This design was run with a modified .lib file in place of the original IHP SG13G2 PDK's. Gate delays, capacitances and power were changed (see the excerpt below), so these are not the results of the original IHP SG13G2. The PDK's .lef, .gds and wire RC files are unchanged.

==> config.mk <==
export PLATFORM = ihp-sg13g2
export DESIGN_NAME = world_engine_flat
export DESIGN_NICKNAME = d
export VERILOG_FILES = /design/src/rtl/world_engine_if.sv /design/src/rtl/world_engine.sv /design/src/flat_wrapper.sv
export SDC_FILE = /design/constraint.sdc
export NUM_CORES = 2
export LEC_CHECK = 0
export ABC_AREA = 1
export BUFFER_PORTS_ARGS = -buffer_cell sg13g2_buf_2
export CAP_MARGIN = 10
export CORE_MARGIN = 20
export CORE_UTILIZATION = 60
export DETAILED_ROUTE_END_ITERATION = 8
export LIB_FILES = /design/modified/sg13g2_stdcell_typ_1p20V_25C.lib
export PLACE_DENSITY = 0.86
export SYNTH_ARGS = -nofsm -noshare
export SYNTH_HDL_FRONTEND = slang
export SYNTH_SLANG_ARGS = --single-unit
export TNS_END_PERCENT = 5
==> constraint.sdc <==
create_clock -name clock -period 5.43 [get_ports clock]
set_clock_uncertainty 0.05 [all_clocks]
set_input_delay 0.2715 -clock clock [delete_from_list [all_inputs] [get_ports clock]]
set_output_delay 0.2715 -clock clock [all_outputs]
set_load 0.1 [all_outputs]
==> src/rtl/world_engine_if.sv <==
// World engine bus: map load port, start pose, run/command inputs, sensors,
// pose, graphics read port and statistics. The engine sits on the slave side;
// the robot/loader/graphics side uses the master modport.
interface world_engine_if #(
  parameter int ROWS = 10,
  parameter int COLS = 20
);
  localparam int AW = $clog2(ROWS * COLS);
  localparam int RW = $clog2(ROWS);
  localparam int CW = $clog2(COLS);

  logic          load_we;
  logic [AW-1:0] load_addr;
  logic [2:0]    load_data;
  logic [RW-1:0] init_row;
  logic [CW-1:0] init_col;
  logic [1:0]    init_orient;
  logic          start;
  logic          run;
  logic          front;
  logic          turn;
  logic          remove;
  logic          robot_clock;
  logic          head;
  logic          left;
  logic          under;
  logic          barrier;
  logic [RW-1:0] robot_row;
  logic [CW-1:0] robot_col;
  logic [1:0]    robot_orient;
  logic [AW-1:0] rd_addr;
  logic [2:0]    rd_data;
  logic          bump;
  logic [15:0]   step_count;

  modport master (
    output load_we, load_addr, load_data, init_row, init_col, init_orient,
           start, run, front, turn, remove, rd_addr,
    input  robot_clock, head, left, under, barrier, robot_row, robot_col,
           robot_orient, rd_data, bump, step_count
  );

  modport slave (
    input  load_we, load_addr, load_data, init_row, init_col, init_orient,
           start, run, front, turn, remove, rd_addr,
    output robot_clock, head, left, under, barrier, robot_row, robot_col,
           robot_orient, rd_data, bump, step_count
  );
endinterface

==> src/rtl/world_engine.sv <==
// World simulator for the pipe-cleaning robot: cell map, robot pose, divided
// robot clock, sensor derivation, command execution and a graphics read port.
// robot_clock is high for STEP_DIV cycles and low for STEP_DIV cycles; the
// last low cycle is the SENSE cycle, so a free-running period is 2*STEP_DIV.
module world_engine #(
  parameter int ROWS         = 10,
  parameter int COLS         = 20,
  parameter int STEP_DIV     = 4,
  parameter int REMOVE_TICKS = 3
) (
  input  logic          clock,
  input  logic          reset,
  world_engine_if.slave bus
);
  localparam int CELLS = ROWS * COLS;
  localparam int AW    = $clog2(CELLS);
  localparam int RW    = $clog2(ROWS);
  localparam int CW    = $clog2(COLS);
  localparam int DW    = $clog2(STEP_DIV);
  localparam int RCW   = $clog2(REMOVE_TICKS + 1);

  localparam logic [RW:0] ONE_R   = (RW+1)'(1);
  localparam logic [CW:0] ONE_C   = (CW+1)'(1);
  localparam logic [RW:0] ROWS_W  = (RW+1)'(ROWS);
  localparam logic [CW:0] COLS_W  = (CW+1)'(COLS);
  localparam logic [AW:0] CELLS_W = (AW+1)'(CELLS);

  typedef enum logic [1:0] {S_LOAD, S_SENSE, S_HIGH, S_LOW} state_t;
  typedef enum logic [1:0] {DIR_N = 2'b00, DIR_S = 2'b01, DIR_E = 2'b10, DIR_W = 2'b11} dir_t;

  state_t        state, state_nx;
  logic [DW-1:0] div_cnt;

  logic [2:0]     map_q [CELLS];
  logic [RW-1:0]  row_q;
  logic [CW-1:0]  col_q;
  dir_t           orient_q;
  logic [RCW-1:0] rem_cnt;
  logic [15:0]    steps_q;
  logic           bump_q, rclk_q, head_q, left_q, under_q, barrier_q;
  logic [2:0]     rd_q;

  // Geometry around the pose the next sensor sample or command will use.
  logic [RW:0]   s_row, a_row, l_row;
  logic [CW:0]   s_col, a_col, l_col;
  dir_t          s_orient;
  logic          a_ok, l_ok, p_ok;
  logic [AW-1:0] a_addr, l_addr, p_addr;
  logic [2:0]    a_code, l_code, p_code;
  logic          head_nx, left_nx, under_nx, barrier_nx;
  logic          hi_entry, moved, clear_cell;

  function automatic logic [AW-1:0] cell_addr(input logic [RW:0] r, input logic [CW:0] c);
    return AW'(int'(r) * COLS + int'(c));
  endfunction

  function automatic dir_t turn_left(input dir_t d);
    case (d)
      DIR_N:   return DIR_W;
      DIR_W:   return DIR_S;
      DIR_S:   return DIR_E;
      default: return DIR_N;
    endcase
  endfunction

  // State register and phase counter; the counter restarts on every state change.
  // NOTE: sequential state uses non-blocking assignments so every register samples pre-edge values.
  always_ff @(posedge clock or negedge reset) begin
    if (!reset) begin
      state   <= S_LOAD;
      div_cnt <= '0;
    end else begin
      state   <= state_nx;
      div_cnt <= (state_nx != state) ? '0 : div_cnt + DW'(1);
    end
  end

  // Next-state logic: LOAD -> SENSE -> HIGH -> LOW -> SENSE.
  // NOTE: the default assignment first keeps every path assigned, so no latch is inferred.
  always_comb begin
    state_nx = state;
    case (state)
      S_LOAD:  if (bus.start) state_nx = S_SENSE;
      S_SENSE: if (bus.run) state_nx = S_HIGH;
      S_HIGH:  if (div_cnt == DW'(STEP_DIV - 1)) state_nx = S_LOW;
      default: if (div_cnt == DW'(STEP_DIV - 2)) state_nx = S_SENSE;
    endcase
  end

  // Ahead/left/under cells; out-of-bounds neighbours never touch the map.
  always_comb begin
    s_row    = (state == S_LOAD) ? {1'b0, bus.init_row} : {1'b0, row_q};
    s_col    = (state == S_LOAD) ? {1'b0, bus.init_col} : {1'b0, col_q};
    s_orient = (state == S_LOAD) ? dir_t'(bus.init_orient) : orient_q;
    a_row = s_row;
    a_col = s_col;
    l_row = s_row;
    l_col = s_col;
    case (s_orient)
      DIR_N: begin a_row = s_row - ONE_R; l_col = s_col - ONE_C; end
      DIR_S: begin a_row = s_row + ONE_R; l_col = s_col + ONE_C; end
      DIR_E: begin a_col = s_col + ONE_C; l_row = s_row - ONE_R; end
      default: begin a_col = s_col - ONE_C; l_row = s_row + ONE_R; end
    endcase
    // Underflow wraps to all-ones in the widened field, which is >= ROWS/COLS.
    a_ok   = (a_row < ROWS_W) && (a_col < COLS_W);
    l_ok   = (l_row < ROWS_W) && (l_col < COLS_W);
    p_ok   = (s_row < ROWS_W) && (s_col < COLS_W);
    a_addr = a_ok ? cell_addr(a_row, a_col) : '0;
    l_addr = l_ok ? cell_addr(l_row, l_col) : '0;
    p_addr = p_ok ? cell_addr(s_row, s_col) : '0;
    a_code = map_q[a_addr];
    l_code = map_q[l_addr];
    p_code = map_q[p_addr];
    head_nx    = !a_ok || (a_code == 3'd1);
    left_nx    = !l_ok || (l_code == 3'd1);
    under_nx   = p_ok && (p_code == 3'd7);
    barrier_nx = a_ok && (a_code == 3'd2);
    hi_entry   = (state == S_SENSE) && bus.run;
    moved      = bus.front ? !(head_nx || barrier_nx) : bus.turn;
    clear_cell = hi_entry && bus.remove && barrier_nx &&
                 (rem_cnt >= RCW'(REMOVE_TICKS - 1));
  end

  // Map storage: loader writes in LOAD, barrier clears while running.
  // NOTE: the map has no reset; it is a storage array whose contents come from the loader.
  always_ff @(posedge clock) begin
    if (state == S_LOAD && bus.load_we && ({1'b0, bus.load_addr} < CELLS_W))
      map_q[bus.load_addr] <= bus.load_data;
    else if (clear_cell)
      map_q[a_addr] <= 3'd0;
  end

  // Graphics read port, one cycle latency, valid in every state.
  always_ff @(posedge clock or negedge reset) begin
    if (!reset)
      rd_q <= 3'd0;
    else
      rd_q <= ({1'b0, bus.rd_addr} < CELLS_W) ? map_q[bus.rd_addr] : 3'd0;
  end

  // Robot clock is high exactly while the FSM is in HIGH.
  always_ff @(posedge clock or negedge reset) begin
    if (!reset)
      rclk_q <= 1'b0;
    else
      rclk_q <= (state_nx == S_HIGH);
  end

  // Sensors are sampled on every edge that lands in SENSE and held otherwise.
  always_ff @(posedge clock or negedge reset) begin
    if (!reset) begin
      head_q    <= 1'b0;
      left_q    <= 1'b0;
      under_q   <= 1'b0;
      barrier_q <= 1'b0;
    end else if (state_nx == S_SENSE) begin
      head_q    <= head_nx;
      left_q    <= left_nx;
      under_q   <= under_nx;
      barrier_q <= barrier_nx;
    end
  end

  // Pose, bump, tick counter and remove streak: latched on start, updated on HIGH entry.
  always_ff @(posedge clock or negedge reset) begin
    if (!reset) begin
      row_q    <= '0;
      col_q    <= '0;
      orient_q <= DIR_N;
      bump_q   <= 1'b0;
      steps_q  <= 16'd0;
      rem_cnt  <= '0;
    end else if (state == S_LOAD && bus.start) begin
      row_q    <= bus.init_row;
      col_q    <= bus.init_col;
      orient_q <= dir_t'(bus.init_orient);
      bump_q   <= 1'b0;
      steps_q  <= 16'd0;
      rem_cnt  <= '0;
    end else if (hi_entry) begin
      if (steps_q != 16'hFFFF) steps_q <= steps_q + 16'd1;
      if (bus.front) begin
        if (head_nx || barrier_nx) begin
          bump_q <= 1'b1;
        end else begin
          row_q <= a_row[RW-1:0];
          col_q <= a_col[CW-1:0];
        end
      end else if (bus.turn) begin
        orient_q <= turn_left(orient_q);
      end
      if (!bus.remove || moved || clear_cell)
        rem_cnt <= '0;
      else if (rem_cnt != RCW'(REMOVE_TICKS))
        rem_cnt <= rem_cnt + RCW'(1);
    end
  end

  assign bus.robot_clock  = rclk_q;
  assign bus.head         = head_q;
  assign bus.left         = left_q;
  assign bus.under        = under_q;
  assign bus.barrier      = barrier_q;
  assign bus.robot_row    = row_q;
  assign bus.robot_col    = col_q;
  assign bus.robot_orient = orient_q;
  assign bus.rd_data      = rd_q;
  assign bus.bump         = bump_q;
  assign bus.step_count   = steps_q;
endmodule

==> src/flat_wrapper.sv <==
// flat-port wrapper written by rule: the top's interface ports become plain ports
module world_engine_flat 
#(
  parameter int ROWS         = 10,
  parameter int COLS         = 20,
  parameter int STEP_DIV     = 4,
  parameter int REMOVE_TICKS = 3
)
  (clock, reset, bus_load_we, bus_load_addr, bus_load_data, bus_init_row, bus_init_col, bus_init_orient, bus_start, bus_run, bus_front, bus_turn, bus_remove, bus_rd_addr, bus_robot_clock, bus_head, bus_left, bus_under, bus_barrier, bus_robot_row, bus_robot_col, bus_robot_orient, bus_rd_data, bus_bump, bus_step_count);
  world_engine_if #(.ROWS(ROWS), .COLS(COLS)) bus_i ();
  input  logic clock;
  input  logic reset;
  input wire logic [$bits(bus_i.load_we)-1:0] bus_load_we;
  input wire logic [$bits(bus_i.load_addr)-1:0] bus_load_addr;
  input wire logic [$bits(bus_i.load_data)-1:0] bus_load_data;
  input wire logic [$bits(bus_i.init_row)-1:0] bus_init_row;
  input wire logic [$bits(bus_i.init_col)-1:0] bus_init_col;
  input wire logic [$bits(bus_i.init_orient)-1:0] bus_init_orient;
  input wire logic [$bits(bus_i.start)-1:0] bus_start;
  input wire logic [$bits(bus_i.run)-1:0] bus_run;
  input wire logic [$bits(bus_i.front)-1:0] bus_front;
  input wire logic [$bits(bus_i.turn)-1:0] bus_turn;
  input wire logic [$bits(bus_i.remove)-1:0] bus_remove;
  input wire logic [$bits(bus_i.rd_addr)-1:0] bus_rd_addr;
  output wire logic [$bits(bus_i.robot_clock)-1:0] bus_robot_clock;
  output wire logic [$bits(bus_i.head)-1:0] bus_head;
  output wire logic [$bits(bus_i.left)-1:0] bus_left;
  output wire logic [$bits(bus_i.under)-1:0] bus_under;
  output wire logic [$bits(bus_i.barrier)-1:0] bus_barrier;
  output wire logic [$bits(bus_i.robot_row)-1:0] bus_robot_row;
  output wire logic [$bits(bus_i.robot_col)-1:0] bus_robot_col;
  output wire logic [$bits(bus_i.robot_orient)-1:0] bus_robot_orient;
  output wire logic [$bits(bus_i.rd_data)-1:0] bus_rd_data;
  output wire logic [$bits(bus_i.bump)-1:0] bus_bump;
  output wire logic [$bits(bus_i.step_count)-1:0] bus_step_count;
  assign bus_i.load_we = bus_load_we;
  assign bus_i.load_addr = bus_load_addr;
  assign bus_i.load_data = bus_load_data;
  assign bus_i.init_row = bus_init_row;
  assign bus_i.init_col = bus_init_col;
  assign bus_i.init_orient = bus_init_orient;
  assign bus_i.start = bus_start;
  assign bus_i.run = bus_run;
  assign bus_i.front = bus_front;
  assign bus_i.turn = bus_turn;
  assign bus_i.remove = bus_remove;
  assign bus_i.rd_addr = bus_rd_addr;
  assign bus_robot_clock = bus_i.robot_clock;
  assign bus_head = bus_i.head;
  assign bus_left = bus_i.left;
  assign bus_under = bus_i.under;
  assign bus_barrier = bus_i.barrier;
  assign bus_robot_row = bus_i.robot_row;
  assign bus_robot_col = bus_i.robot_col;
  assign bus_robot_orient = bus_i.robot_orient;
  assign bus_rd_data = bus_i.rd_data;
  assign bus_bump = bus_i.bump;
  assign bus_step_count = bus_i.step_count;
  world_engine #(.ROWS(ROWS), .COLS(COLS), .STEP_DIV(STEP_DIV), .REMOVE_TICKS(REMOVE_TICKS)) u_core (.clock(clock), .reset(reset), .bus(bus_i));
endmodule
==> ihp-sg13g2_excerpts/config.mk <==
# From ihp-sg13g2/config.mk (excerpt)
# The design's config.mk overrides what is set with ?=.
export DONT_USE_CELLS += \
sg13g2_lgcp_1 \
sg13g2_sighold \
sg13g2_slgcp_1 \
sg13g2_dfrbp_2
export MIN_ROUTING_LAYER    ?= Metal2
export MAX_ROUTING_LAYER    ?= Metal5
==> ihp-sg13g2_excerpts/tech.lef <==
# From ihp-sg13g2/lef/sg13g2_tech.lef (excerpt)
LAYER Metal1
  TYPE ROUTING ;
  DIRECTION HORIZONTAL ;
  PITCH 0.42 ;
  WIDTH 0.16 ;
END Metal1
LAYER Metal2
  TYPE ROUTING ;
  DIRECTION VERTICAL ;
  PITCH 0.48 ;
  WIDTH 0.20 ;
END Metal2
LAYER Metal3
  TYPE ROUTING ;
  DIRECTION HORIZONTAL ;
  PITCH 0.42 ;
  WIDTH 0.20 ;
END Metal3
LAYER Metal4
  TYPE ROUTING ;
  DIRECTION VERTICAL ;
  PITCH 0.48 ;
  WIDTH 0.20 ;
END Metal4
LAYER Metal5
  TYPE ROUTING ;
  DIRECTION HORIZONTAL ;
  PITCH 0.42 ;
  WIDTH 0.20 ;
END Metal5
# From ihp-sg13g2/lef/sg13g2_stdcell.lef (excerpt)
SITE CoreSite
  CLASS CORE ;
  SIZE 0.48 BY 3.78 ;
END CoreSite
==> ihp-sg13g2_excerpts/setRC.tcl <==
# From ihp-sg13g2/setRC.tcl (excerpt)
# kohm/um and pF/um, for estimates until the routed wires are extracted.
set_layer_rc -layer Metal2 -resistance 2.53519E-03 -capacitance 1.69121E-04
set_layer_rc -layer Metal3 -resistance 1.54329E-03 -capacitance 1.82832E-04
set_layer_rc -layer Metal4 -resistance 6.31424E-04 -capacitance 1.66454E-04
set_layer_rc -layer Metal5 -resistance 6.84051E-04 -capacitance 8.57431E-05
set_wire_rc -signal -resistance 2.07259E-03 -capacitance 1.73072E-04
set_wire_rc -clock -resistance 2.48603E-03 -capacitance 1.44812E-04
==> ihp-sg13g2_excerpts/modified/cells.lib <==
/* Modified .lib (not the original IHP SG13G2 values) */
/* An excerpt, not the whole library; the values are the modified ones that the flow read. It holds,
   for a selection of cell families, the type with the most total area after synthesis. Some cells
   of the worst setup path after synthesis are included. Some of that path's arcs have their delay
   table, with only the index points near the path's slews and loads. Of an arc's conditions, only
   those that set its delay on the path are kept. The other tables are samples, cut to their first
   index points. Other cells, attributes and tables are omitted. */
/* /design/modified/sg13g2_stdcell_typ_1p20V_25C.lib (modified) */
library (sg13g2_stdcell_typ_1p20V_25C) {
  delay_model : table_lookup;
  capacitive_load_unit (1,pf);
  leakage_power_unit : "1pW";
  time_unit : "1ns";
  voltage_unit : "1V";
  nom_voltage : 1.2;
  power_lut_template (POWER_7x7ds1) {
    variable_1 : input_transition_time;
    variable_2 : total_output_net_capacitance;
  }
  lu_table_template (TIMING_DELAY_7x7ds1) {
    variable_1 : input_net_transition;
    variable_2 : total_output_net_capacitance;
  }
  power_lut_template (passive_POWER_7x1ds1) {
    variable_1 : input_transition_time;
  }
  cell (sg13g2_a21oi_1) {
    area : 9.072;
    cell_leakage_power : 54.949;
    pin (Y) {
      direction : "output";
      function : "!((A1*A2)+B1)";
      max_capacitance : 0.3;
      internal_power () {
        related_pin : "B1";
        rise_power (POWER_7x7ds1) {
          index_1 ("0.0186, 0.0966, 0.174");
          index_2 ("0.001, 0.0234");
          values ( \
            "0.00372608, 0.00446951", \
            "0.00362731, 0.00405602", \
            "0.00388318, 0.00392883" \
          );
        }
      }
    }
    pin (A1) {
      direction : "input";
      capacitance : 0.00250155;
    }
    pin (A2) {
      direction : "input";
      capacitance : 0.00253108;
    }
    pin (B1) {
      direction : "input";
      capacitance : 0.00238898;
    }
  }
  cell (sg13g2_a21oi_2) {
    area : 14.5152;
    pin (Y) {
      direction : "output";
      function : "!((A1*A2)+B1)";
      max_capacitance : 0.6;
      timing () {
        related_pin : "B1";
        timing_sense : negative_unate;
        timing_type : combinational;
        when : "(A1 * !A2)";
        cell_fall (TIMING_DELAY_7x7ds1) {
          index_1 ("0.0186, 0.0966");
          index_2 ("0.001, 0.0468, 0.078");
          values ( \
            "0.0120244, 0.0443459, 0.0651114", \
            "0.0236774, 0.0719928, 0.0945708" \
          );
        }
      }
    }
    pin (A1) {
      direction : "input";
      capacitance : 0.00482482;
    }
    pin (A2) {
      direction : "input";
      capacitance : 0.00504663;
    }
    pin (B1) {
      direction : "input";
      capacitance : 0.00468129;
    }
  }
  cell (sg13g2_and2_1) {
    area : 9.072;
    cell_leakage_power : 116.969;
    pin (X) {
      direction : "output";
      function : "(A*B)";
      max_capacitance : 0.3;
      timing () {
        related_pin : "A";
        timing_sense : positive_unate;
        timing_type : combinational;
        cell_rise (TIMING_DELAY_7x7ds1) {
          index_1 ("0.0186, 0.0966");
          index_2 ("0.001, 0.0234");
          values ( \
            "0.0444193, 0.0905049", \
            "0.0659864, 0.112724" \
          );
        }
      }
    }
    pin (A) {
      direction : "input";
      capacitance : 0.00203405;
    }
    pin (B) {
      direction : "input";
      capacitance : 0.0020289;
    }
  }
  cell (sg13g2_buf_16) {
    area : 45.36;
    pin (X) {
      direction : "output";
      function : "A";
      max_capacitance : 4.8;
      timing () {
        related_pin : "A";
        timing_sense : positive_unate;
        timing_type : combinational;
        cell_rise (TIMING_DELAY_7x7ds1) {
          index_1 ("0.0186, 0.0966, 0.174");
          index_2 ("0.001, 0.3744");
          values ( \
            "0.0554099, 0.128643", \
            "0.0926739, 0.167088", \
            "0.116846, 0.193256" \
          );
        }
      }
    }
    pin (A) {
      direction : "input";
      capacitance : 0.0189254;
    }
  }
  cell (sg13g2_buf_8) {
    area : 23.5872;
    cell_leakage_power : 311.711;
    pin (X) {
      direction : "output";
      function : "A";
      max_capacitance : 2.4;
    }
    pin (A) {
      direction : "input";
      capacitance : 0.00950802;
    }
  }
  cell (sg13g2_dfrbpq_1) {
    area : 48.9888;
    cell_leakage_power : 239.943;
    pin (Q) {
      direction : "output";
      function : "IQ";
      max_capacitance : 0.3;
      timing () {
        related_pin : "CLK";
        timing_sense : non_unate;
        timing_type : rising_edge;
        cell_rise (TIMING_DELAY_7x7ds1) {
          index_1 ("0.0186, 0.0966");
          index_2 ("0.0648, 0.108, 0.18");
          values ( \
            "0.306435, 0.415218, 0.59647", \
            "0.340928, 0.449783, 0.63115" \
          );
        }
      }
    }
    pin (CLK) {
      direction : "input";
      capacitance : 0.00221574;
      internal_power () {
        rise_power (passive_POWER_7x1ds1) {
          index_1 ("0.0186, 0.0966");
          values ( \
            "0.0171225, 0.0165238" \
          );
        }
      }
    }
    pin (D) {
      direction : "input";
      capacitance : 0.0011357;
    }
    pin (RESET_B) {
      direction : "input";
      capacitance : 0.00406933;
    }
    ff (IQ,IQN) {
      clear : "RESET_B'";
      clocked_on : "CLK";
      next_state : "D";
    }
  }
  cell (sg13g2_inv_1) {
    area : 5.4432;
    cell_leakage_power : 55.4428;
    pin (Y) {
      direction : "output";
      function : "!(A)";
      max_capacitance : 0.3;
      timing () {
        related_pin : "A";
        timing_sense : negative_unate;
        timing_type : combinational;
        cell_fall (TIMING_DELAY_7x7ds1) {
          index_1 ("0.0186, 0.0966, 0.174, 0.3294, 0.6408");
          index_2 ("0.001, 0.0234");
          values ( \
            "0.0143163, 0.0519467", \
            "0.0285726, 0.084852", \
            "0.0362929, 0.109364", \
            "0.046057, 0.146045", \
            "0.0594477, 0.200226" \
          );
        }
      }
    }
    pin (A) {
      direction : "input";
      capacitance : 0.00301082;
    }
  }
  cell (sg13g2_mux2_1) {
    area : 18.144;
    cell_leakage_power : 142.877;
    pin (X) {
      direction : "output";
      function : "(!S*A0)+(S*A1)";
      max_capacitance : 0.3;
      timing () {
        related_pin : "A0";
        timing_sense : positive_unate;
        timing_type : combinational;
        cell_rise (TIMING_DELAY_7x7ds1) {
          index_1 ("0.0186, 0.0966, 0.174");
          index_2 ("0.001, 0.0234, 0.039");
          values ( \
            "0.0723191, 0.136964, 0.177597", \
            "0.104828, 0.169777, 0.210499", \
            "0.12695, 0.192716, 0.233569" \
          );
        }
      }
    }
    pin (A0) {
      direction : "input";
      capacitance : 0.00241908;
    }
    pin (A1) {
      direction : "input";
      capacitance : 0.00250961;
    }
    pin (S) {
      direction : "input";
      capacitance : 0.00439377;
    }
  }
  cell (sg13g2_nand2_1) {
    area : 7.2576;
    cell_leakage_power : 53.6221;
    pin (Y) {
      direction : "output";
      function : "!(A*B)";
      max_capacitance : 0.3;
    }
    pin (A) {
      direction : "input";
      capacitance : 0.00236646;
    }
    pin (B) {
      direction : "input";
      capacitance : 0.00244206;
    }
  }
  cell (sg13g2_nand2_2) {
    area : 10.8864;
    pin (Y) {
      direction : "output";
      function : "!(A*B)";
      max_capacitance : 0.6;
      timing () {
        related_pin : "A";
        timing_sense : negative_unate;
        timing_type : combinational;
        cell_fall (TIMING_DELAY_7x7ds1) {
          index_1 ("0.0186, 0.0966, 0.174");
          index_2 ("0.001, 0.0468, 0.078");
          values ( \
            "0.0238727, 0.110499, 0.167687", \
            "0.0418512, 0.146101, 0.203984", \
            "0.0519951, 0.177025, 0.238459" \
          );
        }
      }
    }
    pin (A) {
      direction : "input";
      capacitance : 0.00458513;
    }
    pin (B) {
      direction : "input";
      capacitance : 0.00468477;
    }
  }
  cell (sg13g2_nor2_2) {
    area : 10.8864;
    cell_leakage_power : 99.5166;
    pin (Y) {
      direction : "output";
      function : "!(A+B)";
      max_capacitance : 0.3;
    }
    pin (A) {
      direction : "input";
      capacitance : 0.00551315;
    }
    pin (B) {
      direction : "input";
      capacitance : 0.0053241;
    }
  }
  cell (sg13g2_nor2b_2) {
    area : 12.7008;
    pin (Y) {
      direction : "output";
      function : "!(A+!B_N)";
      max_capacitance : 0.6;
      timing () {
        related_pin : "B_N";
        timing_sense : positive_unate;
        timing_type : combinational;
        cell_rise (TIMING_DELAY_7x7ds1) {
          index_1 ("0.0186, 0.0966");
          index_2 ("0.001, 0.0468, 0.078");
          values ( \
            "0.0714871, 0.194724, 0.27644", \
            "0.106091, 0.229436, 0.311411" \
          );
        }
      }
    }
    pin (A) {
      direction : "input";
      capacitance : 0.00538807;
    }
    pin (B_N) {
      direction : "input";
      capacitance : 0.00254645;
    }
  }
  cell (sg13g2_o21ai_1) {
    area : 9.072;
    cell_leakage_power : 102.578;
    pin (Y) {
      direction : "output";
      function : "!((A1+A2)*B1)";
      max_capacitance : 0.3;
      timing () {
        related_pin : "A1";
        timing_sense : negative_unate;
        timing_type : combinational;
        cell_rise (TIMING_DELAY_7x7ds1) {
          index_1 ("0.0186, 0.0966");
          index_2 ("0.001, 0.0234");
          values ( \
            "0.0454522, 0.152066", \
            "0.0648368, 0.174102" \
          );
        }
      }
      internal_power () {
        related_pin : "B1";
        rise_power (POWER_7x7ds1) {
          index_1 ("0.0186, 0.0966");
          index_2 ("0.001, 0.0234");
          values ( \
            "0.00324514, 0.00422923", \
            "0.00295126, 0.00377696" \
          );
        }
      }
    }
    pin (A1) {
      direction : "input";
      capacitance : 0.00350641;
    }
    pin (A2) {
      direction : "input";
      capacitance : 0.00347422;
    }
    pin (B1) {
      direction : "input";
      capacitance : 0.00333802;
    }
  }
  cell (sg13g2_or3_1) {
    area : 12.7008;
    cell_leakage_power : 106.073;
    pin (X) {
      direction : "output";
      function : "(A+B+C)";
      max_capacitance : 0.3;
      timing () {
        related_pin : "A";
        timing_sense : positive_unate;
        timing_type : combinational;
        cell_rise (TIMING_DELAY_7x7ds1) {
          index_1 ("0.0186, 0.0966");
          index_2 ("0.001, 0.0234");
          values ( \
            "0.0626197, 0.128231", \
            "0.102279, 0.168273" \
          );
        }
      }
    }
    pin (A) {
      direction : "input";
      capacitance : 0.00295742;
    }
    pin (B) {
      direction : "input";
      capacitance : 0.0028815;
    }
    pin (C) {
      direction : "input";
      capacitance : 0.00273951;
    }
  }
  cell (sg13g2_tiehi) {
    area : 7.2576;
    cell_leakage_power : 29.033;
    pin (L_HI) {
      direction : "output";
      function : "1";
    }
  }
  cell (sg13g2_xnor2_1) {
    area : 14.5152;
    cell_leakage_power : 175.29;
    pin (Y) {
      direction : "output";
      function : "!(A^B)";
      max_capacitance : 0.3;
      timing () {
        related_pin : "A";
        timing_sense : non_unate;
        timing_type : combinational;
        cell_rise (TIMING_DELAY_7x7ds1) {
          index_1 ("0.0186, 0.0966");
          index_2 ("0.001, 0.0234");
          values ( \
            "0.0369893, 0.126762", \
            "0.0557177, 0.148636" \
          );
        }
      }
    }
    pin (A) {
      direction : "input";
      capacitance : 0.00528448;
    }
    pin (B) {
      direction : "input";
      capacitance : 0.00478301;
    }
  }
}
(results with the modified .lib)
## Word-level counts from Yosys, hierarchy flattened

Memory sizes are Yosys's and may differ from the RTL's.
Cells that the tools add are included.

| operators by class | value |
|---|---|
| reduce and logical (&&, ||, !) cells | 37 |
| add/subtract/negate cells | 10 |
| equal/unequal tests | 19 |
| multiplexer cells | 50 |
| $lt $le $gt $ge | 9 |
| $mul | 3 |

Operators by type and width:

| cell | number |
|---|---|
| two-way mux 16 bit | 3 |
| two-way mux 8 bit | 4 |
| two-way mux 2 bit | 14 |
| two-way mux 5 bit | 5 |
| adder 8 x 7 -> 8 bit | 3 |
| case mux 6 bit (2 select lines) | 2 |
| two-way mux 4 bit | 5 |
| case mux 5 bit (2 select lines) | 2 |
| less-than comparator 6 x 5 -> 1 bit (second input constant) | 3 |
| multiplier 5 x 3 -> 6 bit (second input constant) | 3 |
| adder 16 x 1 -> 16 bit (second input constant) | 1 |
| less-than comparator 8 bit (second input constant) | 2 |
| != test 16 bit (second input constant) | 1 |
| less-than comparator 5 x 4 -> 1 bit (second input constant) | 3 |
| equality test 2 bit (second input constant) | 6 |
| logical AND 1 bit | 12 |
| case mux 2 bit (3 select lines) | 2 |
| two-way mux 1 bit | 11 |
| nonzero test 2 bit | 5 |
| AND reduction 3 bit | 3 |
| equality test 2 x 1 -> 1 bit (second input constant) | 4 |
| adder 6 x 1 -> 6 bit (second input constant) | 1 |
| equality test 3 x 1 -> 1 bit (second input constant) | 2 |
| zero test 2 bit | 3 |
| 17 further kinds | 28 |

| word-level totals | value |
|---|---|
| memories kept | 1 |
| bits in registers | 42 |
| logic and storage cells | 143 |
| bits of input ports | 38 |
| bits in writable memories | 600 |
| output and inout bits | 36 |

Memories:

| name | words | width | rd ports | clocked after memory_dff | wr ports | line | source |
|---|---|---|---|---|---|---|---|
| u_core.map_q | 200 | 3 | 4 | 0 | 1 | world_engine.sv:34 | `logic [2:0] map_q [CELLS];` |

## Longest topological paths before layout

An unclocked memory read counts as a cell.

| depth | value |
|---|---|
| word-level depth | 19 |
| gate-level depth with buffers | 43 |

## Least setup slack after synthesis

Ideal clock, no wire load.

| path | value |
|---|---|
| path type | register -> register |
| start point | register u_core.orient_q[1], in the netlist u_core.bus.robot_orient[1] |
| end point | memory u_core.map_q[34][1] |
| required time | 5.274 ns |
| data arrival time | 2.697 ns |
| library setup time | 0.106 ns |
| cell stages (with the launch flop) | 39 |
| clock period less this slack | 2.853 ns |
| setup slack | 2.577 ns |
| path through | dfrbpq_1 inv_1 nor2_2 a21oi_2 inv_4 nor2_2 buf_8 a22oi_1 inv_1 a21oi_2 buf_8 inv_1 o21ai_1 buf_8 nand3_1 buf_8 buf_16 buf_16 (+3 left out) nand2_2 a21oi_1 nand2_2 a21oi_2 nand2_2 nand2_2 nor2b_2 buf_8 nand3_1 a21oi_2 buf_8 nand2_2 nor2_2 buf_8 buf_16 buf_8 a21oi_1 a21oi_2 |

| on the way | value |
|---|---|
| cells in the longest elaborated chain, start to end | 17 |
| elaborated cells on any way between the ends | 25 |
| classes of those cells | 1 x add/sub; 1 x mul; 2 x order compare; 3 x eq/ne; 10 x mux; 7 x reduce/logical; 1 x memory |

RTL lines:

| item | line | source |
|---|---|---|
| from (decl) | world_engine.sv:37 | `dir_t orient_q;` |
| from (signal assigned) | world_engine.sv:177 | `orient_q <= dir_t'(bus.init_orient);` |
| from (signal assigned) | world_engine.sv:191 | `orient_q <= turn_left(orient_q);` |
| two-way mux 2 bit (*) | world_engine.sv:94 | `s_orient = (state == S_LOAD) ? dir_t'(bus.init_orient) : orient_q;` |
| parallel branches: the longest is 16 deep, another holds adder 8 x 7 -> 8 bit | - |  |
| to (decl) | world_engine.sv:34 |  |

Mark *: on every way between the ends.

## Worst setup path in the final report

| path | value |
|---|---|
| start point | register u_core.state[0] |
| end point | memory u_core.map_q[173][0] |

| on the way | value |
|---|---|
| cells in the longest elaborated chain, start to end | 18 |
| elaborated cells on any way between the ends | 39 |
| classes of those cells | 5 x add/sub; 1 x mul; 2 x order compare; 4 x eq/ne; 14 x mux; 12 x reduce/logical; 1 x memory |

RTL lines:

| item | line | source |
|---|---|---|
| from (decl) | world_engine.sv:31 | `state_t state, state_nx;` |
| from (signal assigned) | world_engine.sv:73 | `state <= state_nx;` |
| parallel branches: the longest is 18 deep, another holds adder 8 x 7 -> 8 bit | - |  |

Parallel ways; which one is timed is not known.

## Use of the excerpt's cells after synthesis

Instances and area:

| cell | number | area of all instances (um^2) |
|---|---|---|
| dfrbpq_1 | 642 | 31450.8 |
| a21oi_1 | 2155 | 19550.2 |
| o21ai_1 | 518 | 4699.3 |
| buf_8 | 192 | 4528.7 |
| nand2_1 | 610 | 4427.1 |
| inv_1 | 651 | 3543.5 |
| a21oi_2 | 196 | 2845.0 |
| nor2_2 | 242 | 2634.5 |
| buf_16 | 48 | 2177.3 |
| nand2_2 | 50 | 544.3 |
| xnor2_1 | 28 | 406.4 |
| and2_1 | 23 | 208.7 |
| mux2_1 | 5 | 90.7 |
| or3_1 | 2 | 25.4 |
| nor2b_2 | 1 | 12.7 |
| tiehi | 1 | 7.3 |
| types not in the excerpt (22) | 1716 | 15935.6 |
| total | 7080 | 93087.6 |

## Cell delays on the worst setup path before layout

Ideal clock, no wire load.

| start of the path | value |
|---|---|
| path type | register -> register |
| launch clock arrival | 0.0000 ns |

Arc by arc:

| cell | arc | transitions | slew at the input (ns) | fanout | output load (pF) | cell delay (ns) |
|---|---|---|---|---|---|---|
| dfrbpq_1 | CLK -> Q | rise -> rise | 0.0000 | 2 | 0.1031 | 0.3946 |
| inv_1 | A -> Y | rise -> fall | 0.3844 | 4 | 0.0149 | 0.1150 |
| nor2_2 | A -> Y | fall -> rise | 0.0855 | 1 | 0.0048 | 0.0654 |
| a21oi_2 | B1 -> Y | rise -> fall | 0.0404 | 2 | 0.0209 | 0.0313 |
| inv_4 | A -> Y | fall -> rise | 0.0478 | 10 | 0.0318 | 0.0346 |
| nor2_2 | B -> Y | rise -> fall | 0.0319 | 1 | 0.0094 | 0.0315 |
| buf_8 | A -> X | fall -> fall | 0.0264 | 10 | 0.0243 | 0.0742 |
| a22oi_1 | B2 -> Y | fall -> rise | 0.0247 | 1 | 0.0031 | 0.0380 |
| inv_1 | A -> Y | rise -> fall | 0.0413 | 1 | 0.0046 | 0.0253 |
| a21oi_2 | B1 -> Y | fall -> rise | 0.0179 | 1 | 0.0097 | 0.0395 |
| buf_8 | A -> X | rise -> rise | 0.0399 | 6 | 0.0231 | 0.0741 |
| inv_1 | A -> Y | rise -> fall | 0.0257 | 2 | 0.0059 | 0.0242 |
| (+15 left out) | - | - | - | - | - | - |
| nor2b_2 | B_N -> Y | rise -> rise | 0.0274 | 1 | 0.0097 | 0.0987 |
| buf_8 | A -> X | rise -> rise | 0.0554 | 8 | 0.0364 | 0.0868 |
| nand3_1 | A -> Y | rise -> fall | 0.0327 | 1 | 0.0050 | 0.0628 |
| a21oi_2 | A2 -> Y | fall -> rise | 0.0590 | 1 | 0.0097 | 0.0548 |
| buf_8 | A -> X | rise -> rise | 0.0412 | 10 | 0.0297 | 0.0773 |
| nand2_2 | A -> Y | rise -> fall | 0.0289 | 4 | 0.0207 | 0.0646 |
| nor2_2 | B -> Y | fall -> rise | 0.0640 | 1 | 0.0097 | 0.0659 |
| buf_8 | A -> X | rise -> rise | 0.0590 | 3 | 0.0332 | 0.0872 |
| buf_16 | A -> X | rise -> rise | 0.0313 | 10 | 0.0320 | 0.0676 |
| buf_8 | A -> X | rise -> rise | 0.0223 | 10 | 0.0432 | 0.0734 |
| a21oi_1 | A1 -> Y | rise -> fall | 0.0346 | 1 | 0.0046 | 0.0366 |
| a21oi_2 | B1 -> Y | fall -> rise | 0.0297 | 1 | 0.0011 | 0.0266 |

| end of the path | value |
|---|---|
| data arrival time | 2.6972 ns |
| required time | 5.2745 ns |
| setup slack | 2.5773 ns |

(results with the modified .lib)
==> impl_metrics.csv <==
group,metric,value,unit
setup_path,critPathMaxStageDelay,690,ps
setup_path,setup.worst_path.end,"u_core.map_q[173][0]$_DFFE_PP_",
setup_path,maximum_fanout_along_the_worst_path,8,
grt,grt_start_max_net_pins,17,
run_status,violated_checks,"max-fanout violations",
run,timing.max_cap.violations,0,
setup_path,crit_arrival,5610,ps
timing,report.final.setup_viol,0,
route,avgViaCountPerCell,7.50,
clocking,clk_root_buffer_cell,"buf_16",
synth,synth.avg_cell_area,13.1,um2
setup_path,worst_path_max_delay_cell,"nand3_1",
final_layout,final_common_cell,"a21oi_1",
floorplan,core_region_area,0.153,mm2
clocking,clk-insertion-delay-late,390,ps
grt,total_congestion_overflow,0,
floorplan,rows,103,
clocking,htree_num_levels,4,
route,routedLengthmetal2,105,mm
setup_path,start_kind,"flop",
clocking,clk_transition_reported_paths,20,ps
final_layout,drive_above_1_share,9.84,%
route,dr.first_iter.drc_count,8226,
setup_path,worstSetupPathType,"reg2reg",
final_layout,finish.utilization,64.2,%
run_status,run_status,"finished, violations left",
setup_path,r2r_slack,9,ps
setup_path,worst_r2r_endpoint,"u_core.map_q[173][0]$_DFFE_PP_",
final_layout,final_cell_mix,"a21oi_1 (2,155), buf_1 (816), inv_1 (651)",
timing,post-route-period-util,99.8,%
final_layout,layout.nets,7943,
synth,total_standard_cell_area_after_synthesis,0.0931,mm2
floorplan,die-width,434,um
timing,fanout_violations,1,
timing,worst_hold_slack,94.4,ps
synth,ys_seq_area_share,33.8,%
floorplan,design.die.area,0.188,mm2
route,finalWirelength,293,mm
grt,grt_antenna_before_repair,1,
timing,totalNegativeSetupSlack,0,ps
clocking,tritoncts_num_sinks,642,
setup_path,timing.critical_path.from,"u_core.state[0]$_DFF_PN0_",
route,ant_nets,0,
route,post-route-drc-count,0,
timing,timing.max_slew.rel_slack,66.6,%
route,metal3_wirelength,122,mm
floorplan,die_h,434,um
setup_path,r2r-start,"u_core.state[0]$_DFF_PN0_",
timing,slew_at_the_pin_closest_to_its_max_slew_limit,837,ps
route,wl_per_cell,37.0,um
placement,dp_cells,7796,
grt,grt_use_total,19.3,%
setup_path,rr_worst_depth,35,
synth,yosys_register_bits,642,
clocking,tritoncts.num_buffers,98,
floorplan,io-pin-count,74,
floorplan,num_tap_cells,0,
timing,rsz0062_at_grt,"false",
setup_path,critPathCaptureType,"flop",
timing,fmax,184,MHz
route,length_of_the_first_detailed_routing_pass_in_iterations,8,
timing,timing.final.hold_violations,0,
clocking,clock_tree_from_tritoncts,"done",
placement,gp_congestion,0.706,
timing,finalCriticalPeriod,5420,ps
final_layout,fillerInstances,7798,
final_layout,flow.area_growth_from_synthesis,5.64,%
route,via_count,59400,
synth,synth_cell_type_count,38,
clocking,clockBufferDepth,3,
synth,postSynthCellCount,7080,
floorplan,start_util,60.7,%
hold_path,worst_hold_path_type,"in2reg",
placement,post-dp-hpwl,228,mm
route,dr_wl_metal4,54.7,mm
clocking,post-cts-setup-buffers,0,
setup_path,crit_required,5620,ps
setup_path,critical_path.most_common_cell,"buf_1",
grt,grt_pass1_vias,53500,
synth,ys.warnings.count,1,
final_layout,final_cells,7920,
timing,drv_slew,0,
grt,global_route_wire_length_before_repair,418,mm
placement,io_buffers,73,
[layout make-up]
class | count | area, um2 | share of cell area [%]
multi-input cells | 4916 | 46100 | 46.8
repair buffers | 963 | 7500 | 7.63
diodes | 1 | 5.44 | 0.00553
flip-flops and latches | 642 | 31500 | 32.0
clock buffers | 113 | 5130 | 5.21
tie cells | 600 | 4350 | 4.43
inverters | 684 | 3820 | 3.89
clock inverters | 1 | 10.9 | 0.0111
[logic make-up (layout without fill, tap and decap cells)]
group / Yosys count / after routing / synth area share [%]
compound gates: 3057 / 3057 / 31.4
simple gates: 1818 / 1818 / 17.4
xor+xnor: 36 / 36 / 0.561
other cells: 1 / 601 / 0.00780
mux: 5 / 5 / 0.0975
buf+inv: 1521 / 1761 / 16.7
flops: 642 / 642 / 33.8
[sequential cells by signal, indices dropped and copies added, names as in the netlist]
name                     cells
u_core.bus.barrier           1
u_core.bus.bump              1
u_core.bus.head              1
u_core.bus.left              1
u_core.bus.rd_data           3
u_core.bus.robot_clock       1
u_core.bus.robot_col         5
u_core.bus.robot_orient      2
u_core.bus.robot_row         4
u_core.bus.step_count       16
u_core.bus.under             1
u_core.div_cnt               2
u_core.map_q               600
u_core.rem_cnt               2
u_core.state                 2
[per-layer routing]
metal,up-vias,global-route usage [%],share of wire (%)
Metal2,26400,40.9,36
Metal4,861,6.55,19
Metal5,-,1.44,3.7
Metal3,6412,30.0,42
Metal1,25700,-,-
[cell usage after synthesis]
library cell / count / share of area (%)
nor3_1: 120 / 1.2
nand2_2: 50 / 0.58
or3_1: 2 / 0.027
inv_4: 8 / 0.094
inv_1: 651 / 3.8
buf_16: 48 / 2.3
nor4_1: 58 / 0.68
nor3_2: 3 / 0.053
buf_8: 192 / 4.9
xnor2_1: 28 / 0.44
xor2_1: 8 / 0.12
nand2b_2: 2 / 0.031
nor2b_2: 1 / 0.014
or2_1: 1 / 0.0097
a22oi_1: 150 / 1.7
nor2b_1: 12 / 0.12
and3_1: 13 / 0.18
o21ai_1: 518 / 5.0
buf_4: 78 / 1.2
mux2_1: 5 / 0.097
a21o_1: 15 / 0.20
tiehi: 1 / 0.0078
buf_1: 446 / 3.5
a221oi_1: 23 / 0.36
nand2b_1: 49 / 0.48
nor2_1: 155 / 1.2
nand3_1: 325 / 3.2
nand4_1: 95 / 1.1
inv_2: 24 / 0.19
nand2_1: 610 / 4.8
nor2_2: 242 / 2.8
a21oi_1: 2155 / 21
nand3b_1: 57 / 0.78
dfrbpq_1: 642 / 34
and2_1: 23 / 0.22
a21oi_2: 196 / 3.1
inv_8: 1 / 0.019
buf_2: 73 / 0.71
[worst min-delay path by stage]
stage / end / cells after the start / slack [ps] / from
after global routing: u_core.bus.robot_col[4]$_DFFE_PN0P_ / 5 / 20 / bus_init_col[4]
after global placement: u_core.map_q[160][0]$_DFFE_PP_ / 2 / 170 / u_core.map_q[160][0]$_DFFE_PP_
after detailed placement: u_core.map_q[37][0]$_DFFE_PP_ / 2 / 170 / u_core.map_q[37][0]$_DFFE_PP_
after floorplan: u_core.map_q[0][0]$_DFFE_PP_ / 2 / 160 / u_core.map_q[0][0]$_DFFE_PP_
after CTS: u_core.bus.robot_col[4]$_DFFE_PN0P_ / 5 / 2 / bus_init_col[4]
final: u_core.bus.robot_col[4]$_DFFE_PN0P_ / 5 / 90 / bus_init_col[4]
[metrics by stage]
stage | worst slack (ps) | instance area, um2
2_1_floorplan | 2580 | 97400
3_3_place_gp | 517 | 93100
3_5_place_dp | 384 | 93100
4_1_cts | 324 | 98300
5_1_grt | 9.81 | 98300
6_report | 8.99 | 98300
[worst max-delay path: cells and delay by family (launching register included)]
| family | cells | cell delay [ps] |
|---|---|---|
| simple gates | 10 | 2000 |
| buf+inv | 13 | 2130 |
| xor+xnor | 1 | 100 |
| flops | 1 | 210 |
| compound gates | 11 | 770 |
[timing repair]
| item | in CTS | in global routing |
|---|---|---|
| hold buffers | 9 | 0 |
| gates resized for setup | 0 | 0 |
| hold endpoints to repair | 13 | 0 |
Power is left out: the tool's default activity adds up to more than one toggle a clock period on the data nets, which glitch-free logic cannot reach.
